`src/rtl/control_pkg.sv`:
```
// Shared constants and types for the multi-cycle control unit: opcodes, ALU codes,
// state and instruction-class enumerations, and the Moore control bundle.
package control_pkg;

    localparam logic [5:0] OP_ALU_R = 6'b100000;
    localparam logic [5:0] OP_ADDI  = 6'b110000;
    localparam logic [5:0] OP_ANDI  = 6'b110010;
    localparam logic [5:0] OP_ORI   = 6'b110011;
    localparam logic [5:0] OP_LW    = 6'b001111;
    localparam logic [5:0] OP_SW    = 6'b011111;
    localparam logic [5:0] OP_BEQ   = 6'b000000;
    localparam logic [5:0] OP_BNE   = 6'b000001;

    localparam logic [3:0] ALU_ADD = 4'b0000;
    localparam logic [3:0] ALU_SUB = 4'b0001;
    localparam logic [3:0] ALU_AND = 4'b0010;
    localparam logic [3:0] ALU_OR  = 4'b0011;

    typedef enum logic [3:0] {
        S_FETCH   = 4'd0,
        S_DECODE  = 4'd1,
        S_EXEC_R  = 4'd2,
        S_EXEC_I  = 4'd3,
        S_MEM_ADR = 4'd4,
        S_MEM_RD  = 4'd5,
        S_MEM_WR  = 4'd6,
        S_WB_ALU  = 4'd7,
        S_WB_MEM  = 4'd8,
        S_BRANCH  = 4'd9
    } state_e;

    typedef enum logic [2:0] {
        CLS_ILLEGAL = 3'd0,
        CLS_ALU_R   = 3'd1,
        CLS_ALU_I   = 3'd2,
        CLS_LW      = 3'd3,
        CLS_SW      = 3'd4,
        CLS_BEQ     = 3'd5,
        CLS_BNE     = 3'd6
    } instr_class_e;

    typedef struct packed {
        logic       ir_lden;
        logic       pc_lden;
        logic       rf_wren;
        logic       rf_wrdata_sel;
        logic       rf_b_sel;
        logic       alu_bin_sel;
        logic       mem_wren;
        logic       instr_done;
        logic       branch;
        logic       branch_ne;
        logic [3:0] alu_func;
    } ctrl_t;

    // Control bundle for a state; branch PC_sel is resolved later from the live zero flag.
    function automatic ctrl_t moore_ctrl(state_e s, instr_class_e c, logic [3:0] f);
        ctrl_t o;
        o = '0;
        if (s != S_FETCH && s != S_DECODE) o.alu_func = f;
        case (s)
            S_FETCH:   o.ir_lden = 1'b1;
            S_EXEC_I,
            S_MEM_ADR: o.alu_bin_sel = 1'b1;
            S_MEM_WR: begin
                o.mem_wren   = 1'b1;
                o.pc_lden    = 1'b1;
                o.rf_b_sel   = 1'b1;
                o.instr_done = 1'b1;
            end
            S_WB_ALU: begin
                o.rf_wren    = 1'b1;
                o.pc_lden    = 1'b1;
                o.instr_done = 1'b1;
            end
            S_WB_MEM: begin
                o.rf_wren       = 1'b1;
                o.rf_wrdata_sel = 1'b1;
                o.pc_lden       = 1'b1;
                o.instr_done    = 1'b1;
            end
            S_BRANCH: begin
                o.rf_b_sel   = 1'b1;
                o.pc_lden    = 1'b1;
                o.instr_done = 1'b1;
                o.branch     = 1'b1;
                o.branch_ne  = (c == CLS_BNE);
            end
            default: ;
        endcase
        return o;
    endfunction

endpackage

```
`src/rtl/control_if.sv`:
```
// Control-unit boundary: instruction/flag inputs from the datapath and the control
// bundle back to it, plus the FSM state for observation.
interface control_if;
    import control_pkg::*;

    logic [31:0] Instr;
    logic        ALU_zero;
    logic        IR_LdEn;
    logic        PC_sel;
    logic        PC_LdEn;
    logic        RF_WrEn;
    logic        RF_WrData_sel;
    logic        RF_B_sel;
    logic        ALU_Bin_sel;
    logic [3:0]  ALU_func;
    logic        MEM_WrEn;
    logic        Instr_done;
    state_e      dbg_state;

    modport master (
        input  Instr, ALU_zero,
        output IR_LdEn, PC_sel, PC_LdEn, RF_WrEn, RF_WrData_sel, RF_B_sel,
               ALU_Bin_sel, ALU_func, MEM_WrEn, Instr_done, dbg_state
    );

    modport slave (
        output Instr, ALU_zero,
        input  IR_LdEn, PC_sel, PC_LdEn, RF_WrEn, RF_WrData_sel, RF_B_sel,
               ALU_Bin_sel, ALU_func, MEM_WrEn, Instr_done, dbg_state
    );

endinterface

```
`src/rtl/control_decode.sv`:
```
// Combinational opcode -> instruction class and ALU operation map.
module control_decode
    import control_pkg::*;
(
    input  logic [5:0]   opcode_i,
    input  logic [3:0]   func_i,
    output instr_class_e class_o,
    output logic [3:0]   alu_func_o
);

    always_comb begin
        class_o    = CLS_ILLEGAL;
        alu_func_o = ALU_ADD;
        case (opcode_i)
            OP_ALU_R: begin class_o = CLS_ALU_R; alu_func_o = func_i;  end
            OP_ADDI:  begin class_o = CLS_ALU_I; alu_func_o = ALU_ADD; end
            OP_ANDI:  begin class_o = CLS_ALU_I; alu_func_o = ALU_AND; end
            OP_ORI:   begin class_o = CLS_ALU_I; alu_func_o = ALU_OR;  end
            OP_LW:    begin class_o = CLS_LW;    alu_func_o = ALU_ADD; end
            OP_SW:    begin class_o = CLS_SW;    alu_func_o = ALU_ADD; end
            OP_BEQ:   begin class_o = CLS_BEQ;   alu_func_o = ALU_SUB; end
            OP_BNE:   begin class_o = CLS_BNE;   alu_func_o = ALU_SUB; end
            default: ;
        endcase
    end

endmodule

```
`src/rtl/control_fsm.sv`:
```
// Multi-cycle control FSM: sequences fetch/decode/execute/memory/write-back and drives
// the datapath control bundle from the state and the opcode captured in DECODE.
module control_fsm
    import control_pkg::*;
(
    input  logic      Clk,
    input  logic      Reset,
    control_if.master ctl
);

    state_e       state_q, state_d;
    logic [5:0]   opcode_q, opcode_d;
    logic [3:0]   func_q, func_d;
    ctrl_t        ctrl_q;
    instr_class_e cls;
    logic [3:0]   alu_func;
    logic         decode_skip;
    logic         unused_instr_bits;

    // DECODE sees the live IR and captures it; every later state uses the captured copy.
    assign opcode_d = (state_q == S_DECODE) ? ctl.Instr[31:26] : opcode_q;
    assign func_d   = (state_q == S_DECODE) ? ctl.Instr[3:0]   : func_q;
    assign unused_instr_bits = ^ctl.Instr[25:4];

    control_decode u_decode (
        .opcode_i   (opcode_d),
        .func_i     (func_d),
        .class_o    (cls),
        .alu_func_o (alu_func)
    );

    always_comb begin
        state_d = S_FETCH;
        case (state_q)
            S_FETCH:  state_d = S_DECODE;
            S_DECODE: begin
                case (cls)
                    CLS_ALU_R:      state_d = S_EXEC_R;
                    CLS_ALU_I:      state_d = S_EXEC_I;
                    CLS_LW, CLS_SW: state_d = S_MEM_ADR;
                    CLS_BEQ,
                    CLS_BNE:        state_d = S_BRANCH;
                    default:        state_d = S_FETCH;
                endcase
            end
            S_EXEC_R, S_EXEC_I: state_d = S_WB_ALU;
            S_MEM_ADR: state_d = (cls == CLS_LW) ? S_MEM_RD : S_MEM_WR;
            S_MEM_RD:  state_d = S_WB_MEM;
            default:   state_d = S_FETCH;
        endcase
    end

    always_ff @(posedge Clk) begin
        if (Reset) begin
            state_q  <= S_FETCH;
            opcode_q <= '0;
            func_q   <= '0;
            ctrl_q   <= moore_ctrl(S_FETCH, CLS_ILLEGAL, 4'b0000);
        end else begin
            state_q  <= state_d;
            opcode_q <= opcode_d;
            func_q   <= func_d;
            ctrl_q   <= moore_ctrl(state_d, cls, alu_func);
        end
    end

    // An illegal opcode is only known once the IR is valid in DECODE, so its skip is decoded live.
    assign decode_skip = (state_q == S_DECODE) && (cls == CLS_ILLEGAL);

    assign ctl.IR_LdEn       = ~Reset & ctrl_q.ir_lden;
    assign ctl.PC_LdEn       = ~Reset & (ctrl_q.pc_lden | decode_skip);
    assign ctl.Instr_done    = ~Reset & (ctrl_q.instr_done | decode_skip);
    assign ctl.PC_sel        = ~Reset & ctrl_q.branch & (ctl.ALU_zero ^ ctrl_q.branch_ne);
    assign ctl.RF_WrEn       = ~Reset & ctrl_q.rf_wren;
    assign ctl.RF_WrData_sel = ~Reset & ctrl_q.rf_wrdata_sel;
    assign ctl.RF_B_sel      = ~Reset & ctrl_q.rf_b_sel;
    assign ctl.ALU_Bin_sel   = ~Reset & ctrl_q.alu_bin_sel;
    assign ctl.MEM_WrEn      = ~Reset & ctrl_q.mem_wren;
    assign ctl.ALU_func      = {4{~Reset}} & ctrl_q.alu_func;
    assign ctl.dbg_state     = state_q;

endmodule
```
`src/flat_wrapper.sv`:
```
// flat-port wrapper written by rule: the top's interface ports become plain ports
module control_fsm_flat import control_pkg::*;
  (Clk, Reset, ctl_Instr, ctl_ALU_zero, ctl_IR_LdEn, ctl_PC_sel, ctl_PC_LdEn, ctl_RF_WrEn, ctl_RF_WrData_sel, ctl_RF_B_sel, ctl_ALU_Bin_sel, ctl_ALU_func, ctl_MEM_WrEn, ctl_Instr_done, ctl_dbg_state);
  control_if ctl_i ();
  input  logic Clk;
  input  logic Reset;
  input wire logic [$bits(ctl_i.Instr)-1:0] ctl_Instr;
  input wire logic [$bits(ctl_i.ALU_zero)-1:0] ctl_ALU_zero;
  output wire logic [$bits(ctl_i.IR_LdEn)-1:0] ctl_IR_LdEn;
  output wire logic [$bits(ctl_i.PC_sel)-1:0] ctl_PC_sel;
  output wire logic [$bits(ctl_i.PC_LdEn)-1:0] ctl_PC_LdEn;
  output wire logic [$bits(ctl_i.RF_WrEn)-1:0] ctl_RF_WrEn;
  output wire logic [$bits(ctl_i.RF_WrData_sel)-1:0] ctl_RF_WrData_sel;
  output wire logic [$bits(ctl_i.RF_B_sel)-1:0] ctl_RF_B_sel;
  output wire logic [$bits(ctl_i.ALU_Bin_sel)-1:0] ctl_ALU_Bin_sel;
  output wire logic [$bits(ctl_i.ALU_func)-1:0] ctl_ALU_func;
  output wire logic [$bits(ctl_i.MEM_WrEn)-1:0] ctl_MEM_WrEn;
  output wire logic [$bits(ctl_i.Instr_done)-1:0] ctl_Instr_done;
  output wire logic [$bits(ctl_i.dbg_state)-1:0] ctl_dbg_state;
  assign ctl_i.Instr = ctl_Instr;
  assign ctl_i.ALU_zero = ctl_ALU_zero;
  assign ctl_IR_LdEn = ctl_i.IR_LdEn;
  assign ctl_PC_sel = ctl_i.PC_sel;
  assign ctl_PC_LdEn = ctl_i.PC_LdEn;
  assign ctl_RF_WrEn = ctl_i.RF_WrEn;
  assign ctl_RF_WrData_sel = ctl_i.RF_WrData_sel;
  assign ctl_RF_B_sel = ctl_i.RF_B_sel;
  assign ctl_ALU_Bin_sel = ctl_i.ALU_Bin_sel;
  assign ctl_ALU_func = ctl_i.ALU_func;
  assign ctl_MEM_WrEn = ctl_i.MEM_WrEn;
  assign ctl_Instr_done = ctl_i.Instr_done;
  assign ctl_dbg_state = ctl_i.dbg_state;
  control_fsm u_core (.Clk(Clk), .Reset(Reset), .ctl(ctl_i));
endmodule
```
`config.mk`:
```
export PLATFORM = asap7
export DESIGN_NAME = control_fsm_flat
export DESIGN_NICKNAME = d
export VERILOG_FILES = /design/src/rtl/control_pkg.sv /design/src/rtl/control_if.sv /design/src/rtl/control_decode.sv /design/src/rtl/control_fsm.sv /design/src/flat_wrapper.sv
export SDC_FILE = /design/constraint.sdc
export NUM_CORES = 1
export LEC_CHECK = 0
export ABC_AREA = 0
export CORE_AREA = 1.2 1.2 10.2 11.3
export CORNER = TC
export CTS_BUF_LIST = BUFx4_ASAP7_75t_R
export CTS_CLUSTER_DIAMETER = 10
export DETAILED_ROUTE_END_ITERATION = 8
export DIE_AREA = 0 0 11.4 12.5
export DONT_BUFFER_PORTS = 1
export PLACE_DENSITY = 0.39
export SLEW_MARGIN = 5
export SYNTH_ARGS = -nofsm -noshare
export SYNTH_HDL_FRONTEND = slang
export SYNTH_SLANG_ARGS = --single-unit
```
`constraint.sdc`:
```
# times in ps, capacitances in fF
create_clock -name Clk -period 388 [get_ports Clk]
set_input_delay 19.4 -clock Clk [delete_from_list [all_inputs] [get_ports Clk]]
set_output_delay 19.4 -clock Clk [all_outputs]
set_load 1 [all_outputs]
```
==> metrics, run 1 <==
signal arrival time at the worst endpoint=341 ps; WHS Path Cells=3; sequential area share after synthesis=0.363; die width=11.4 um; wire length on M3=231 um; CP Max Fanout=9; grt M4 use=0.0126; syn_area_per_cell=0.128 um2; M2 usage=0.0832; top-area cell type share of the netlist area=0.363; largest net degree at the start of global routing=21; Syn Nets=204; # clock sinks=27; Max Clock Skew=2.42 ps; WL M4=36 um; grt M3 use=0.0867; FF+latch count, synth=27; highest clock rate=2780 MHz; hold buffer count at cts=22; maximum vdd ir drop=3.08 mV; worst-case clock buffer depth=2; share of cells above drive strength 1=0.374; CTS tree=built; Setup TNS Final=0 ps; Top FF cell, synth=DFFHQNx1; Setup crit start kind=register; Initial Util=0.250; vias in the first global route=1513; Leakage=0.0202 uW; final period utilization=0.929; YS warnings=1; root buffer cell=BUFx4; grt peak-use layer=M3; Critical Path Sink Type=primary output; crit path time final=360 ps; slew margin rel.=0.577; RSZ-0062 raised after global routing=no; FF-to-FF setup slack=44 ps; Placed Cells incl. Taps=233; Final Hold Viols=0; Post-Route WL=465 um; row count=36; wl on M2=176 um; nets=223; Post-CTS Resized=0; CTS Buf Count=3; Die ar.=143 um2; post-route ant nets=0; # setup viols final=0; ranking of synthesized cells by area=DFFHQNx1 (36%), AND2x2 (6.1%), NAND2x1 (5.2%); Worst-path clk slew=28 ps; Reg area=7.87 um2; most used cell, CP=OR3x1; vias=1553; final non-filler cell total=259; FF-to-FF path depth=5; PortBufs=0; Mapped Cells=169; total congestion overflow=0; H-tree depth=1; required time worst endpoint=369 ps; # Post-CTS Setup Buffers=0; hold crit path type=input pin to register; pins over their slew limit=0; Tot Pwr=382 uW; Core Box Area=86.6 um2; critical path's slowest cell=DFFHQNx1; DRC viols=0; first-pass GRT wire length=747 um; Slew @ Worst Pin=135 ps; Worst R2R End=u_core.ctrl_q[1]$_SDFF_PP0_; Pre-antenna DRT Iters=2; number of vias per cell=6.00; FF-to-FF Start=u_core.ctl.dbg_state[0]$_SDFF_PP0_; drt initial violations=18; synthesized area=21.7 um2; average wire per standard cell=1.80 um; DP Wirelength=356 um; IO Count=52; Multi-input gate area=12.2 um2; Clock Latency Late Sink=54 ps; critical path class=register to primary output; hold_sp=ctl_Instr[0]; status=completed; die span in y=12.5 um; GP Congestion=0.537; post-synthesis cell type with the largest combined area=DFFHQNx1; gr usage total=0.0404; Power Dens Cells=15200 nW/um2; Fill cells=425; max_cap viols=0; biggest cell delay along the critical path=77 ps; n_diodes=0; Final Util=0.291; Hold EP=u_core.func_q[0]$_SDFF_PP0_; Yosys cell types=34; crit path cell chain=NAND2x2, OR3x1, AO21x1, AOI21x1, OR3x1, AO22x1; FFs w/ async S/R, synth=0; Layout area overhead=16.2%
cell usage in the layout, fill, tap and decap left out, drive strengths merged, types with 2 or more instances in the layout:
| master | instances |
|---|---|
| AO21 | 9 |
| INV | 15 |
| DFFHQN | 27 |
| AND3 | 12 |
| NAND2 | 14 |
| AND4 | 6 |
| AOI21 | 6 |
| BUF | 29 |
| OR4 | 3 |
| OR5 | 2 |
| AO31 | 2 |
| NOR2 | 13 |
| OAI21 | 2 |
| AND2 | 16 |
| OA21 | 6 |
| OR3 | 4 |
| AND5 | 3 |
| AO221 | 2 |
| AO22 | 2 |
| OA211 | 9 |
routing by layer:
metal,part of all wire,vias to the layer above
M1,-,629
M7,0,-
M4,0.077,23
M5,0.045,0
M2,0.38,817
M6,0,0
M3,0.50,84
sequential cells by signal (all words and copies together), names as in the netlist:
register	count
u_core.ctrl_q	13
u_core.opcode_q	6
u_core.ctl.dbg_state	4
u_core.func_q	4
kinds of logic (layout without fill, tap and decap cells):
kind of cell	after synthesis	after routing	share of synthesized area
compound gates	42	42	0.234
buf+inv	26	44	0.0740
flops	27	27	0.363
xor+xnor	1	1	0.00740
simple gates	73	73	0.321
worst max-delay path, delay by kind of cell, from the launching register on:
family             cells  cell delay, ps
and+or+nand+nor        3             110
AOI/OAI and AO/OA      3              97
DFF                    1              77
worst max path at each step:
stage               cells past startpoint                          end                               start
finish                                  6                  ctl_PC_LdEn  u_core.ctl.dbg_state[3]$_SDFF_PP0_
global route                            6               ctl_Instr_done  u_core.ctl.dbg_state[3]$_SDFF_PP0_
CTS                                     6                  ctl_PC_LdEn  u_core.ctl.dbg_state[3]$_SDFF_PP0_
detailed placement                      5  u_core.ctrl_q[1]$_SDFF_PP0_  u_core.ctl.dbg_state[0]$_SDFF_PP0_
global placement                        5  u_core.ctrl_q[1]$_SDFF_PP0_  u_core.ctl.dbg_state[0]$_SDFF_PP0_
floorplan                               7  u_core.ctrl_q[1]$_SDFF_PP0_  u_core.ctl.dbg_state[3]$_SDFF_PP0_
through the flow:
step	cell area, um2	setup WS, ps	hold WS, ps
floorplan	21.7	83.8	21.5
global placement	23.2	48.1	16.8
detailed placement	23.2	50.8	17.6
CTS	25.2	26.3	3.22
global route	25.2	13.6	2.43
finish	25.2	27.7	4.75
power by group:
group / internal [uW] / leakage [uW] / total (uW) / switching, uW
logic: 95.7 / 0.0137 / 203 / 107
clock network: 18.7 / 0.000477 / 43.0 / 24.3
registers: 118 / 0.00600 / 136 / 18.5
total: 232 / 0.0202 / 382 / 150
cells in the mapped netlist (all sizes together), types with 3 or more instances:
cell type,n
DFFHQN,27
AND2,16
INV,15
NAND2,14
NOR2,13
AND3,12
BUF,11
AO21,9
OA211,9
AND4,6
AOI21,6
OA21,6
OR3,4
AND5,3
OR4,3
cell type report:
type                    count  share of cell area
clock buffers               4              0.0162
inverters                  15              0.0295
well taps                  72              0.0833
multi-input cells         116               0.484
repair buffers             25              0.0741
flip-flops and latches     27               0.313
No activity file was read; power rests on OpenSTA's default activity.
==> run 2, diff against run 1 <==
--- a/config.mk
+++ b/config.mk
@@ -13,7 +13,7 @@
 export DETAILED_ROUTE_END_ITERATION = 8
 export DIE_AREA = 0 0 11.4 12.5
 export DONT_BUFFER_PORTS = 1
-export PLACE_DENSITY = 0.39
+export PLACE_DENSITY_LB_ADDON = 0.1
 export SLEW_MARGIN = 5
 export SYNTH_ARGS = -nofsm -noshare
 export SYNTH_HDL_FRONTEND = slang
==> metrics, run 2 (synthesized netlist as in run 1, its figures left out) <==
max reg flops=13 (unchanged); WHS Path Cells=3 (unchanged); required time worst endpoint=369 ps (about the same); slew margin rel.=0.570 (-0.00750); Critical Path Start=u_core.ctl.dbg_state[3]$_SDFF_PP0_; final period utilization=0.930 (+0.000989); # Post-CTS Setup Buffers=0 (unchanged); first-pass GRT wire length=759 um (+1.6%); Die ar.=143 um2 (unchanged); Slew @ Worst Pin=138 ps (+2.40 ps); highest clock rate=2770 MHz (-0.11%); biggest regs=u_core.ctrl_q (13), u_core.opcode_q (6); vias in the first global route=1532 (+1.3%); Power Dens Cells=15200 nW/um2 (+0.14%); FF-to-FF setup slack=45 ps (+2 ps); critical path class=register to primary output; FF-to-FF Start=u_core.ctl.dbg_state[0]$_SDFF_PP0_; CP Max Fanout=9 (unchanged); total congestion overflow=0 (unchanged); commonest non-fill, non-tap cell in the layout=DFFHQNx1; Final Hold Viols=0 (unchanged); average wire per standard cell=1.85 um (+3.0%); WL M4=28 um (-22%); Leakage=0.0202 uW (unchanged); nets=223 (unchanged); DRC viols=0 (unchanged); status=completed; CTS Buf Count=3 (unchanged); largest net degree at the start of global routing=21 (unchanged); IO Count=52 (unchanged); RSZ-0062 raised after global routing=no; wire length on M3=236 um (+2.2%); CTS tree=built; pins over their slew limit=0 (unchanged); hold buffer count at cts=22 (unchanged); drt initial violations=43 (+25); most flop-heavy register=u_core.ctrl_q; Pre-antenna DRT Iters=4 (+2); Layout area overhead=16.2% (unchanged); Setup crit start kind=register; Critical Path Sink Type=primary output; post-route ant nets=0 (unchanged); wl on M2=188 um (+6.8%); FF-to-FF path depth=5 (unchanged); Core Box Area=86.6 um2 (unchanged); Tot Pwr=383 uW (+0.14%); Hold WS=3.37 ps (-1.38 ps); Worst R2R End=u_core.ctrl_q[1]$_SDFF_PP0_; Setup TNS Final=0 ps (unchanged); Worst-path clk slew=28 ps (about the same); n_diodes=0 (unchanged); Hold EP=u_core.func_q[0]$_SDFF_PP0_; die width=11.4 um (unchanged); H-tree depth=1 (unchanged); PortBufs=0 (unchanged); gr usage total=0.0414 (+0.000955); max_cap viols=0 (unchanged); vias=1546 (-0.45%); die span in y=12.5 um (unchanged); Placed Area=23.2 um2 (unchanged); commonest non-fill, non-tap cells in the layout=DFFHQNx1 (27), BUFx2 (22), AND2x2 (15); row count=36 (unchanged); number of vias per cell=5.97 (-0.45%); Initial Util=0.250 (unchanged); signal arrival time at the worst endpoint=341 ps (about the same); GP Congestion=0.544 (+1.3%); root buffer cell=BUFx4; # setup viols final=0 (unchanged); crit path time final=361 ps (+0.384 ps); Max Clock Skew=2.87 ps (+0.444 ps); Final Util=0.291 (unchanged); worst-case clock buffer depth=2 (unchanged); # clock sinks=27 (unchanged); maximum vdd ir drop=3.02 mV (-1.9%); hold_sp=ctl_Instr[0]; hold crit path type=input pin to register; Clock Latency Late Sink=54 ps (about the same); Final Cell Area=25.2 um2 (unchanged); Post-CTS Resized=0 (unchanged); DP Wirelength=364 um (+2.1%); Post-Route WL=479 um (+3.0%); share of cells above drive strength 1=0.374 (unchanged)
## run 2: critical path, cell delays in order, from the launching register on
cell and delay (ps):
DFFHQNx1 77, NAND2x2 30, OR3x1 50, AO21x1 45, AND3x1 34, AOI211x1 12, AO22x1 36
## run 2: layout make-up
class / instances / area (um2)
sequential: 27 / 7.87
tap: 72 / 2.10
clock buffer: 4 / 0.408
inverter: 15 / 0.744
timing repair buffer: 25 / 1.87
fill: 413 / 61.4
multi-input combinational: 116 / 12.2
## run 2: worst max-delay path by stage
stage                                        endpoint  cells after the start
after floorplan           u_core.ctrl_q[1]$_SDFF_PP0_                      7
final                                     ctl_PC_LdEn                      6
after detailed placement  u_core.ctrl_q[1]$_SDFF_PP0_                      5
after global placement    u_core.ctrl_q[1]$_SDFF_PP0_                      5
after global routing                   ctl_Instr_done                      6
after CTS                                 ctl_PC_LdEn                      6
## run 2: per-layer routing
layer,vias to the layer above,share of wire,GRT usage
M3,71,0.49,0.0845
M1,629,-,-
M6,0,0,0
M2,827,0.39,0.0891
M4,19,0.058,0.0113
M7,-,0,0
M5,0,0.050,0.0159
## run 2: power by group
part	internal (uW)	leakage, uW	switching [uW]	total (uW)
registers	118	0.00600	18.4	136
logic	95.7	0.0137	107	203
clock network	18.7	0.000477	24.8	43.5
total	232	0.0202	151	383
## run 2: metrics by stage
stage	worst slack, ps	cells
floorplan	83.8	169
global placement	46.9	233
detailed placement	48.3	233
CTS	25.9	259
global route	11.7	259
finish	27.3	259
==> run 3, diff against run 2 <==
==> constraint.sdc (replaced) <==
# times in ps, capacitances in fF
create_clock -name Clk -period 419 [get_ports Clk]
set_input_delay 20.95 -clock Clk [delete_from_list [all_inputs] [get_ports Clk]]
set_output_delay 20.95 -clock Clk [all_outputs]
set_load 1 [all_outputs]
==> metrics, run 3 (synthesized netlist as in run 1, its figures left out) <==
status=completed; crit path cell chain=NAND2x2, OR3x1, AO21x1, AOI21x1, OR3x1, AO22x1; largest net degree at the start of global routing=21 (unchanged); n_diodes=0 (unchanged); Max Clock Skew=2.78 ps (-0.0902 ps); die width=11.4 um (unchanged); highest clock rate=2650 MHz; CP Max Fanout=12 (+3); Layout area overhead=16.0%; Leakage=0.0202 uW (-0.36%); worst-case clock buffer depth=2 (unchanged); signal arrival time at the worst endpoint=357 ps (+16 ps); hold crit path type=input pin to register; DRC viols=0 (unchanged); most used cell, CP=OR3x1; average wire per standard cell=1.80 um (-2.7%); share of cells above drive strength 1=0.374 (unchanged); drt initial violations=43 (unchanged); post-route ant nets=0 (unchanged); Final Hold Viols=0 (unchanged); critical path class=register to primary output; vias=1546 (unchanged); Clock Latency Late Sink=55 ps (about the same); Post-Route WL=466 um (-2.7%); RSZ-0062 raised after global routing=no; pins over their slew limit=0 (unchanged); Pre-antenna DRT Iters=3 (-1); slew margin rel.=0.577 (+0.00755); nets=223 (unchanged); number of vias per cell=5.97 (unchanged); Setup TNS Final=0 ps (unchanged); critical path's slowest cell=DFFHQNx1; biggest cell delay along the critical path=77 ps (about the same); # setup viols final=0 (unchanged); root buffer cell=BUFx4; gr usage total=0.0404 (-0.000945); most flop-heavy register=u_core.ctrl_q; Worst-path clk slew=29 ps (about the same); Setup crit start kind=register; GP Congestion=0.547 (+0.46%); die span in y=12.5 um (unchanged); total congestion overflow=0 (unchanged); vias in the first global route=1496 (-2.3%); commonest non-fill, non-tap cells in the layout=DFFHQNx1 (27), BUFx2 (22), AND2x2 (15); Placed Cells incl. Taps=233 (unchanged); final non-filler cell total=259 (unchanged); DP Wirelength=359 um (-1.3%); CTS tree=built; H-tree depth=1 (unchanged); first-pass GRT wire length=744 um (-2.0%); maximum vdd ir drop=2.22 mV (-26%); required time worst endpoint=398 ps (+29 ps); row count=36 (unchanged); Core Box Area=86.6 um2 (unchanged); Initial Util=0.250 (unchanged); Critical Path Sink Type=primary output; commonest non-fill, non-tap cell in the layout=DFFHQNx1; crit path time final=378 ps; Slew @ Worst Pin=135 ps (-2.42 ps); biggest regs=u_core.ctrl_q (13), u_core.opcode_q (6); Power Dens Cells=13900 nW/um2 (-8.3%); final period utilization=0.902; PortBufs=0 (unchanged); max reg flops=13 (unchanged); # clock sinks=27 (unchanged); max_cap viols=0 (unchanged); Post-CTS Resized=0 (unchanged); Die ar.=143 um2 (unchanged); IO Count=52 (unchanged); CTS Buf Count=3 (unchanged)
-- run 3: cell count changes in the layout (fill, tap and decap cells not counted), sizes merged --
| cell | delta |
|---|---|
| INV | +1 |
| BUF | -1 |
-- run 3: final timing paths --
check                                     start                           to  slack, ps  cells past startpoint
max          u_core.ctl.dbg_state[3]$_SDFF_PP0_                  ctl_PC_LdEn         41                      6
min                                ctl_Instr[0]  u_core.func_q[0]$_SDFF_PP0_          5                      3
min reg2reg         u_core.func_q[0]$_SDFF_PP0_  u_core.func_q[0]$_SDFF_PP0_         81                      3
max reg2reg  u_core.ctl.dbg_state[3]$_SDFF_PP0_  u_core.ctrl_q[1]$_SDFF_PP0_         63                      7
-- run 3: critical path: cells and delay by family (launching register included) --
kind	cells	cell delay, ps
AO/OA/AOI/OAI	3	99
flip-flops	1	77
AND/OR/NAND/NOR	3	123
-- run 3: timing repair --
item	4_1_cts	5_1_grt
setup buffers	0	0
hold endpoints to repair	14	0
hold buffers	22	0
-- run 3: final cells by class --
class                      count  area, um2
multi-input combinational    116       12.2
tap                           72       2.10
clock buffer                   3      0.306
inverter                      15      0.744
fill                         415       61.5
clock inverter                 1     0.0583
sequential                    27       7.87
timing repair buffer          25       1.87
-- run 3: through the flow --
stage / cell area (um2) / hold slack [ps] / util / power [uW] / setup WS (ps)
6_report: 25.2 / 4.73 / 0.290 / 350 / 41.0
4_1_cts: 25.2 / 3.67 / 0.290 / 352 / 42.3
3_5_place_dp: 23.2 / 18.2 / 0.268 / 307 / 63.6
2_1_floorplan: 21.7 / 23.0 / - / 294 / 115
5_1_grt: 25.2 / 3.46 / 0.290 / 366 / 24.9
3_3_place_gp: 23.2 / 18.1 / 0.268 / 307 / 64.4
-- run 3: power by group --
group / leakage (uW) / internal [uW] / total [uW] / switching (uW)
logic: 0.0137 / 88.4 / 189 / 101
clock network: 0.000409 / 13.8 / 37.1 / 23.3
registers: 0.00600 / 109 / 124 / 15.2
total: 0.0202 / 211 / 350 / 139
-- run 3: per-layer routing --
metal / GRT usage / wire length (um) / vias to the layer above
M7: 0 / 0 / -
M6: 0 / 0 / 0
M4: 0.0102 / 26 / 21
M1: - / - / 629
M2: 0.0852 / 185 / 833
M5: 0.0156 / 24 / 0
M3: 0.0847 / 229 / 63
